### src/rtl/fb_port_arbiter.sv
`default_nettype none
// ============================================================================
//  Module      : fb_port_arbiter
//  Description : Single-port frame-buffer BRAM arbiter. Shares the port
//                between scan-out reads (never stalled), a full-screen clear
//                engine and valid/ready renderer writes.
//                Fixed priority: read > clear > renderer write.
//  Revision    : 1.0  initial release
// ============================================================================
module fb_port_arbiter #(
  parameter int ADDR_W   = 17,
  parameter int DATA_W   = 16,
  parameter int FB_WORDS = 76800
) (
  input  logic              clock,
  input  logic              reset,
  input  logic              rd_req,
  input  logic [ADDR_W-1:0] rd_addr,
  output logic [DATA_W-1:0] rd_data,
  output logic              rd_valid,
  input  logic              wr_valid,
  input  logic [ADDR_W-1:0] wr_addr,
  input  logic [DATA_W-1:0] wr_data,
  output logic              wr_ready,
  output logic              wr_dropped,
  input  logic              clear_start,
  input  logic [DATA_W-1:0] clear_color,
  output logic              clear_busy,
  output logic              clear_done,
  output logic [ADDR_W-1:0] bram_addr,
  output logic [DATA_W-1:0] bram_din,
  output logic              bram_we,
  input  logic [DATA_W-1:0] bram_dout
);

  localparam logic [0:0] ST_IDLE  = 1'b0;
  localparam logic [0:0] ST_CLEAR = 1'b1;

  // Frame limits at address width so every comparison is unsigned.
  localparam logic [ADDR_W-1:0] FB_LIMIT  = ADDR_W'(FB_WORDS);
  localparam logic [ADDR_W-1:0] LAST_ADDR = ADDR_W'(FB_WORDS - 1);

  logic [0:0]        state;
  logic [0:0]        state_next;
  logic [ADDR_W-1:0] clr_cnt;
  logic [DATA_W-1:0] clr_color;
  logic              wr_in_range;
  logic              wr_accept;
  logic              clear_step;
  logic              clear_last;

  // Renderer is only offered slots the read port and clear engine leave free.
  assign wr_ready    = ~rd_req & (state == ST_IDLE) & ~reset;
  assign wr_accept   = wr_valid & wr_ready;
  assign wr_in_range = (wr_addr < FB_LIMIT);
  // Clear advances only in cycles the scan-out read leaves the port idle.
  assign clear_step  = (state == ST_CLEAR) & ~rd_req;
  assign clear_last  = clear_step & (clr_cnt == LAST_ADDR);
  assign rd_data     = bram_dout;

  // State register.
  always_ff @(posedge clock) begin
    if (reset) begin
      state <= ST_IDLE;
    end else begin
      state <= state_next;
    end
  end

  // Next-state: start a clear from idle, return once the last word is written.
  always_comb begin
    state_next = state;
    case (state)
      ST_IDLE:  if (clear_start) state_next = ST_CLEAR;
      ST_CLEAR: if (clear_last)  state_next = ST_IDLE;
      default:  state_next = ST_IDLE;
    endcase
  end

  // Output mux onto the BRAM port; writes are suppressed during reset.
  always_comb begin
    bram_addr = wr_addr;
    bram_din  = wr_data;
    bram_we   = 1'b0;
    if (rd_req) begin
      bram_addr = rd_addr;
    end else if (state == ST_CLEAR) begin
      bram_addr = clr_cnt;
      bram_din  = clr_color;
      bram_we   = 1'b1;
    end else begin
      bram_we   = wr_valid & wr_in_range;
    end
    if (reset) begin
      bram_we = 1'b0;
    end
  end

  // Clear counter, latched colour and registered status pulses.
  always_ff @(posedge clock) begin
    if (reset) begin
      clr_cnt    <= '0;
      clr_color  <= '0;
      clear_busy <= 1'b0;
      clear_done <= 1'b0;
      rd_valid   <= 1'b0;
      wr_dropped <= 1'b0;
    end else begin
      rd_valid   <= rd_req;
      wr_dropped <= wr_accept & ~wr_in_range;
      clear_done <= clear_last;
      if ((state == ST_IDLE) && clear_start) begin
        clr_color  <= clear_color;
        clr_cnt    <= '0;
        clear_busy <= 1'b1;
      end else if (clear_last) begin
        clr_cnt    <= '0;
        clear_busy <= 1'b0;
      end else if (clear_step) begin
        clr_cnt    <= clr_cnt + ADDR_W'(1);
      end
    end
  end

endmodule
`default_nettype wire
### config.mk
export PLATFORM = asap7
export DESIGN_NAME = fb_port_arbiter
export DESIGN_NICKNAME = d
export VERILOG_FILES = /design/src/rtl/fb_port_arbiter.sv
export SDC_FILE = /design/constraint.sdc
export NUM_CORES = 1
export LEC_CHECK = 0
export ABC_AREA = 1
export BUFFER_PORTS_ARGS = -buffer_cell BUFx3_ASAP7_75t_R
export CORE_UTILIZATION = 48
export CORNER = WC
export DETAILED_ROUTE_END_ITERATION = 7
export GPL_TIMING_DRIVEN = 0
export PLACE_DENSITY = 0.82
export SETUP_SLACK_MARGIN = 2.0
export SYNTH_ARGS = -nofsm -noshare
export SYNTH_HDL_FRONTEND = slang
export SYNTH_SLANG_ARGS = --single-unit
### constraint.sdc
# times in ps, capacitances in fF
create_clock -name clock -period 530 [get_ports clock]
set_clock_uncertainty 20 [all_clocks]
set_input_delay 26.5 -clock clock [delete_from_list [all_inputs] [get_ports clock]]
set_output_delay 26.5 -clock clock [all_outputs]
set_load 1 [all_outputs]
==> impl_metrics.prom <==
# TYPE chip_impl_metric gauge
chip_impl_info{name="run_status",value="finished clean"} 1
chip_impl_metric{name="io_pins",unit=""} 142
chip_impl_metric{name="cts-resized-gates",unit=""} 0
chip_impl_metric{name="finalNetCount",unit=""} 548
chip_impl_metric{name="grt_util_all_layers",unit=""} 0.09005
chip_impl_metric{name="timing.fmax",unit="MHz"} 1995
chip_impl_metric{name="timing_worst_slew_pin_value",unit="ps"} 99.44
chip_impl_metric{name="fp.dieArea",unit="um^2"} 115.5
chip_impl_metric{name="min_path_cells",unit=""} 5
chip_impl_metric{name="synth-seq-area-share",unit=""} 0.3016
chip_impl_metric{name="timing.critical_path.arrival",unit="ps"} 455
chip_impl_metric{name="synth_cell_type_count",unit=""} 25
chip_impl_info{name="setup.worst_path.end_class",value="output pin"} 1
chip_impl_metric{name="cp_data_required_time",unit="ps"} 484
chip_impl_metric{name="post_drt_via_cell_ratio",unit=""} 5.857
chip_impl_metric{name="globalRouteOverflowTotal",unit=""} 0
chip_impl_metric{name="fin_area",unit="um^2"} 52.05
chip_impl_info{name="start_kind",value="register"} 1
chip_impl_info{name="cts-root-buf",value="BUFx2_ASAP7_75t_R"} 1
chip_impl_metric{name="via_count",unit=""} 3081
chip_impl_metric{name="syn-cell-area",unit="um^2"} 36.74
chip_impl_metric{name="timing_max_transition_violations_final",unit=""} 0
chip_impl_metric{name="core_region_area",unit="um^2"} 75.12
chip_impl_metric{name="ys_seq_elements",unit=""} 38
chip_impl_metric{name="dp.final_hpwl",unit="um"} 690.6
chip_impl_metric{name="syn_to_final_growth",unit="%"} 41.67
chip_impl_metric{name="max_stage_delay",unit="ps"} 101
chip_impl_metric{name="fraction_of_final_layout_cells_with_drive_strength_greater_than_1",unit=""} 0.5714
chip_impl_metric{name="routabilityCongestion",unit=""} 0.5148
chip_impl_metric{name="die_y",unit="um"} 10.75
chip_impl_info{name="synth.most_common_cell",value="BUFx2_ASAP7_75t_R"} 1
chip_impl_metric{name="initial_core_util",unit=""} 0.4891
chip_impl_metric{name="routedWlPerCell",unit="um"} 1.595
chip_impl_metric{name="period_minus_slack",unit="ps"} 501.1
chip_impl_info{name="rr_endpoint",value="clr_cnt[10]$_SDFFE_PP0P_"} 1
chip_impl_metric{name="grt_pass1_vias",unit=""} 3147
chip_impl_metric{name="final-hold-violation-count",unit=""} 0
chip_impl_metric{name="power.ir.vdd_worst",unit="V"} 0.001154
chip_impl_metric{name="clock_sink_count",unit=""} 38
chip_impl_metric{name="io_buffers",unit=""} 125
chip_impl_metric{name="syn-num-nets",unit=""} 392
chip_impl_info{name="hold_end",value="wr_dropped$_SDFF_PP0_"} 1
chip_impl_metric{name="htreeDepth",unit=""} 2
chip_impl_metric{name="drt_wl_total",unit="um"} 839
chip_impl_metric{name="syn-instance-count",unit=""} 305
chip_impl_metric{name="drt_iter0_drc",unit=""} 47
chip_impl_metric{name="static_power_due_to_leakage",unit="nW"} 644.7
chip_impl_info{name="min_path_type",value="in2reg"} 1
chip_impl_info{name="reg2reg_from",value="clr_cnt[0]$_SDFFE_PP0P_"} 1
chip_impl_metric{name="drc",unit=""} 0
chip_impl_info{name="cp_slowest_cell",value="DFFHQNx1_ASAP7_75t_R"} 1
chip_impl_metric{name="setup_viol",unit=""} 0
chip_impl_info{name="min_from",value="wr_addr[16]"} 1
chip_impl_metric{name="grt_pass1_wl",unit="um"} 1332
chip_impl_info{name="synth_top_cells_by_count",value="BUFx2_ASAP7_75t_R, DFFHQNx1_ASAP7_75t_R, NOR2x1_ASAP7_75t_R"} 1
chip_impl_metric{name="synthesized_area_per_cell",unit="um^2"} 0.1205
chip_impl_info{name="post-synth-top-area-cell",value="DFFHQNx1_ASAP7_75t_R"} 1
chip_impl_metric{name="critical_path.max_fanout",unit=""} 10
chip_impl_info{name="largest_cells_by_area_after_synthesis",value="DFFHQNx1_ASAP7_75t_R, BUFx2_ASAP7_75t_R, NOR2x1_ASAP7_75t_R, NAND2x1_ASAP7_75t_R, AO221x1_ASAP7_75t_R"} 1
chip_impl_metric{name="layout_worst_path_cycle_share",unit=""} 0.9455
chip_impl_metric{name="power.density",unit="nW/um^2"} 3207
chip_impl_info{name="postSynth.topFlopCell",value="DFFHQNx1_ASAP7_75t_R"} 1
chip_impl_metric{name="synth_top_cell_area_share",unit=""} 0.3016
chip_impl_metric{name="placement_rows",unit=""} 32
chip_impl_metric{name="power",unit="uW"} 166.9
chip_impl_metric{name="cts.reportedPaths.clkPinSlew",unit="ps"} 51
chip_impl_metric{name="maxCapViolations",unit=""} 0
chip_impl_metric{name="postSynth.asyncResetShare",unit=""} 0
chip_impl_metric{name="antennaDiodeCount",unit=""} 0
chip_impl_metric{name="final_antenna_net_count",unit=""} 0
chip_impl_metric{name="slew_headroom",unit=""} 0.6892
chip_impl_metric{name="drtPass1Iterations",unit=""} 4
chip_impl_metric{name="clk_path_buf_depth",unit=""} 2
chip_impl_metric{name="reg2regPathDepth",unit=""} 7
chip_impl_metric{name="worstSkewPairLatency",unit="ps"} 78
chip_impl_metric{name="final.setup.tns",unit="ps"} 0
chip_impl_info{name="criticalPathCategory",value="reg2out"} 1
chip_impl_metric{name="dieWidth",unit="um"} 10.75
chip_impl_metric{name="placed_cell_area",unit="um^2"} 49.54
chip_impl_info{name="rsz0062_at_grt",value="no"} 1
chip_impl_info{name="crit_path_cell_trace",value="NOR2x2 -> INVx1 -> BUFx2 -> NOR2x1 -> AO21x1 -> BUFx3"} 1
chip_impl_info{name="tritoncts",value="built"} 1
chip_impl_metric{name="yosys_warnings",unit=""} 1
chip_impl_metric{name="layout_filler_cell_count",unit=""} 384
chip_impl_metric{name="grt_start_max_net_pins",unit=""} 12
chip_impl_metric{name="cts_inserted_buffers",unit=""} 5
chip_impl_metric{name="ff2ff_setup_slack",unit="ps"} 91
[cells by family (layout without fill, tap and decap cells)]
logic type,count (synthesis),in the layout,synth area share
xor gates and xnor gates,5,5,0.02183
AOI/OAI and AO/OA,69,69,0.2167
buffers and inverters,78,235,0.1349
and+or+nand+nor,115,115,0.3250
DFF,38,38,0.3016
[metrics by stage]
stage / util / instances / hold WS [ps] / worst slack, ps
after global placement: 0.6596 / 494 / 34.26 / 74.52
after CTS: 0.6929 / 526 / 3.124 / 25.08
after global routing: 0.6929 / 526 / 4.352 / 2.792
after floorplan: - / 305 / -1.092 / 118.7
final: 0.6929 / 526 / 5.129 / 28.86
after detailed placement: 0.6596 / 494 / 34.90 / 73.46
[final cells by class]
class | count | area, um^2 | area share
multi-input combinational | 189 | 20.70 | 0.3978
timing repair buffer | 149 | 12.68 | 0.2437
tap | 64 | 1.866 | 0.03585
clock buffer | 8 | 0.7582 | 0.01457
buffer | 46 | 3.543 | 0.06807
inverter | 32 | 1.414 | 0.02717
sequential | 38 | 11.08 | 0.2129
[worst max path at each step]
stage	to	slack (ps)	startpoint
6_report	bram_din[5]	29	state$_SDFF_PP0_
5_1_grt	bram_din[4]	3	state$_SDFF_PP0_
3_3_place_gp	bram_din[4]	75	state$_SDFF_PP0_
2_1_floorplan	clr_cnt[10]$_SDFFE_PP0P_	119	state$_SDFF_PP0_
3_5_place_dp	bram_din[4]	73	state$_SDFF_PP0_
4_1_cts	bram_din[4]	25	state$_SDFF_PP0_
[flip-flops by register name (all words and copies together) (netlist names)]
signal and count:
rd_valid 1, clear_busy 1, clear_done 1, clr_color 16, wr_dropped 1, state 1, clr_cnt 17
[report_power, final]
part,internal [mW],switching (mW)
Combinational,0.0333,0.0213
Clock,0.0178,0.0205
Sequential,0.0707,0.00276
[critical path, delay by kind of cell (launching register included)]
kind | cells | cell delay [ps]
buffers and inverters | 3 | 170
AND/OR/NAND/NOR | 2 | 68
AO/OA/AOI/OAI | 1 | 37
flip-flops | 1 | 101
[per-layer routing]
metal  global-route usage  share of wire  vias up  routed length, um
M1                      -              -     1284                  -
M2                 0.1783           0.33     1514                277
M3                 0.1796           0.44      212                369
M4                0.04519           0.15       71                128
M5                0.03839          0.075        0                 63
M6                      0              0        0                  0
M7                      0              0        -                  0
[layout by cell type, fill, tap and decap left out, drive strengths merged]
| cell | count |
|---|---|
| NAND3 | 3 |
| AO22 | 2 |
| NOR2 | 45 |
| AOI211 | 1 |
| OAI22 | 2 |
| INV | 32 |
| AO221 | 15 |
| DFFHQN | 38 |
| AO21 | 22 |
| XOR2 | 5 |
| OAI21 | 2 |
| OA211 | 16 |
| BUF | 203 |
| OA21 | 2 |
| AOI21 | 7 |
| AND2 | 21 |
| NAND2 | 31 |
| OR3 | 1 |
| NOR3 | 8 |
| AND3 | 6 |
[timing repair]
| action | CTS | global route |
|---|---|---|
| setup buffers | 1 | 0 |
| hold buffers | 23 | 0 |
| hold endpoints to repair | 23 | 0 |
| setup endpoints to repair | 14 | 0 |
No activity file was read; power rests on OpenSTA's default activity.
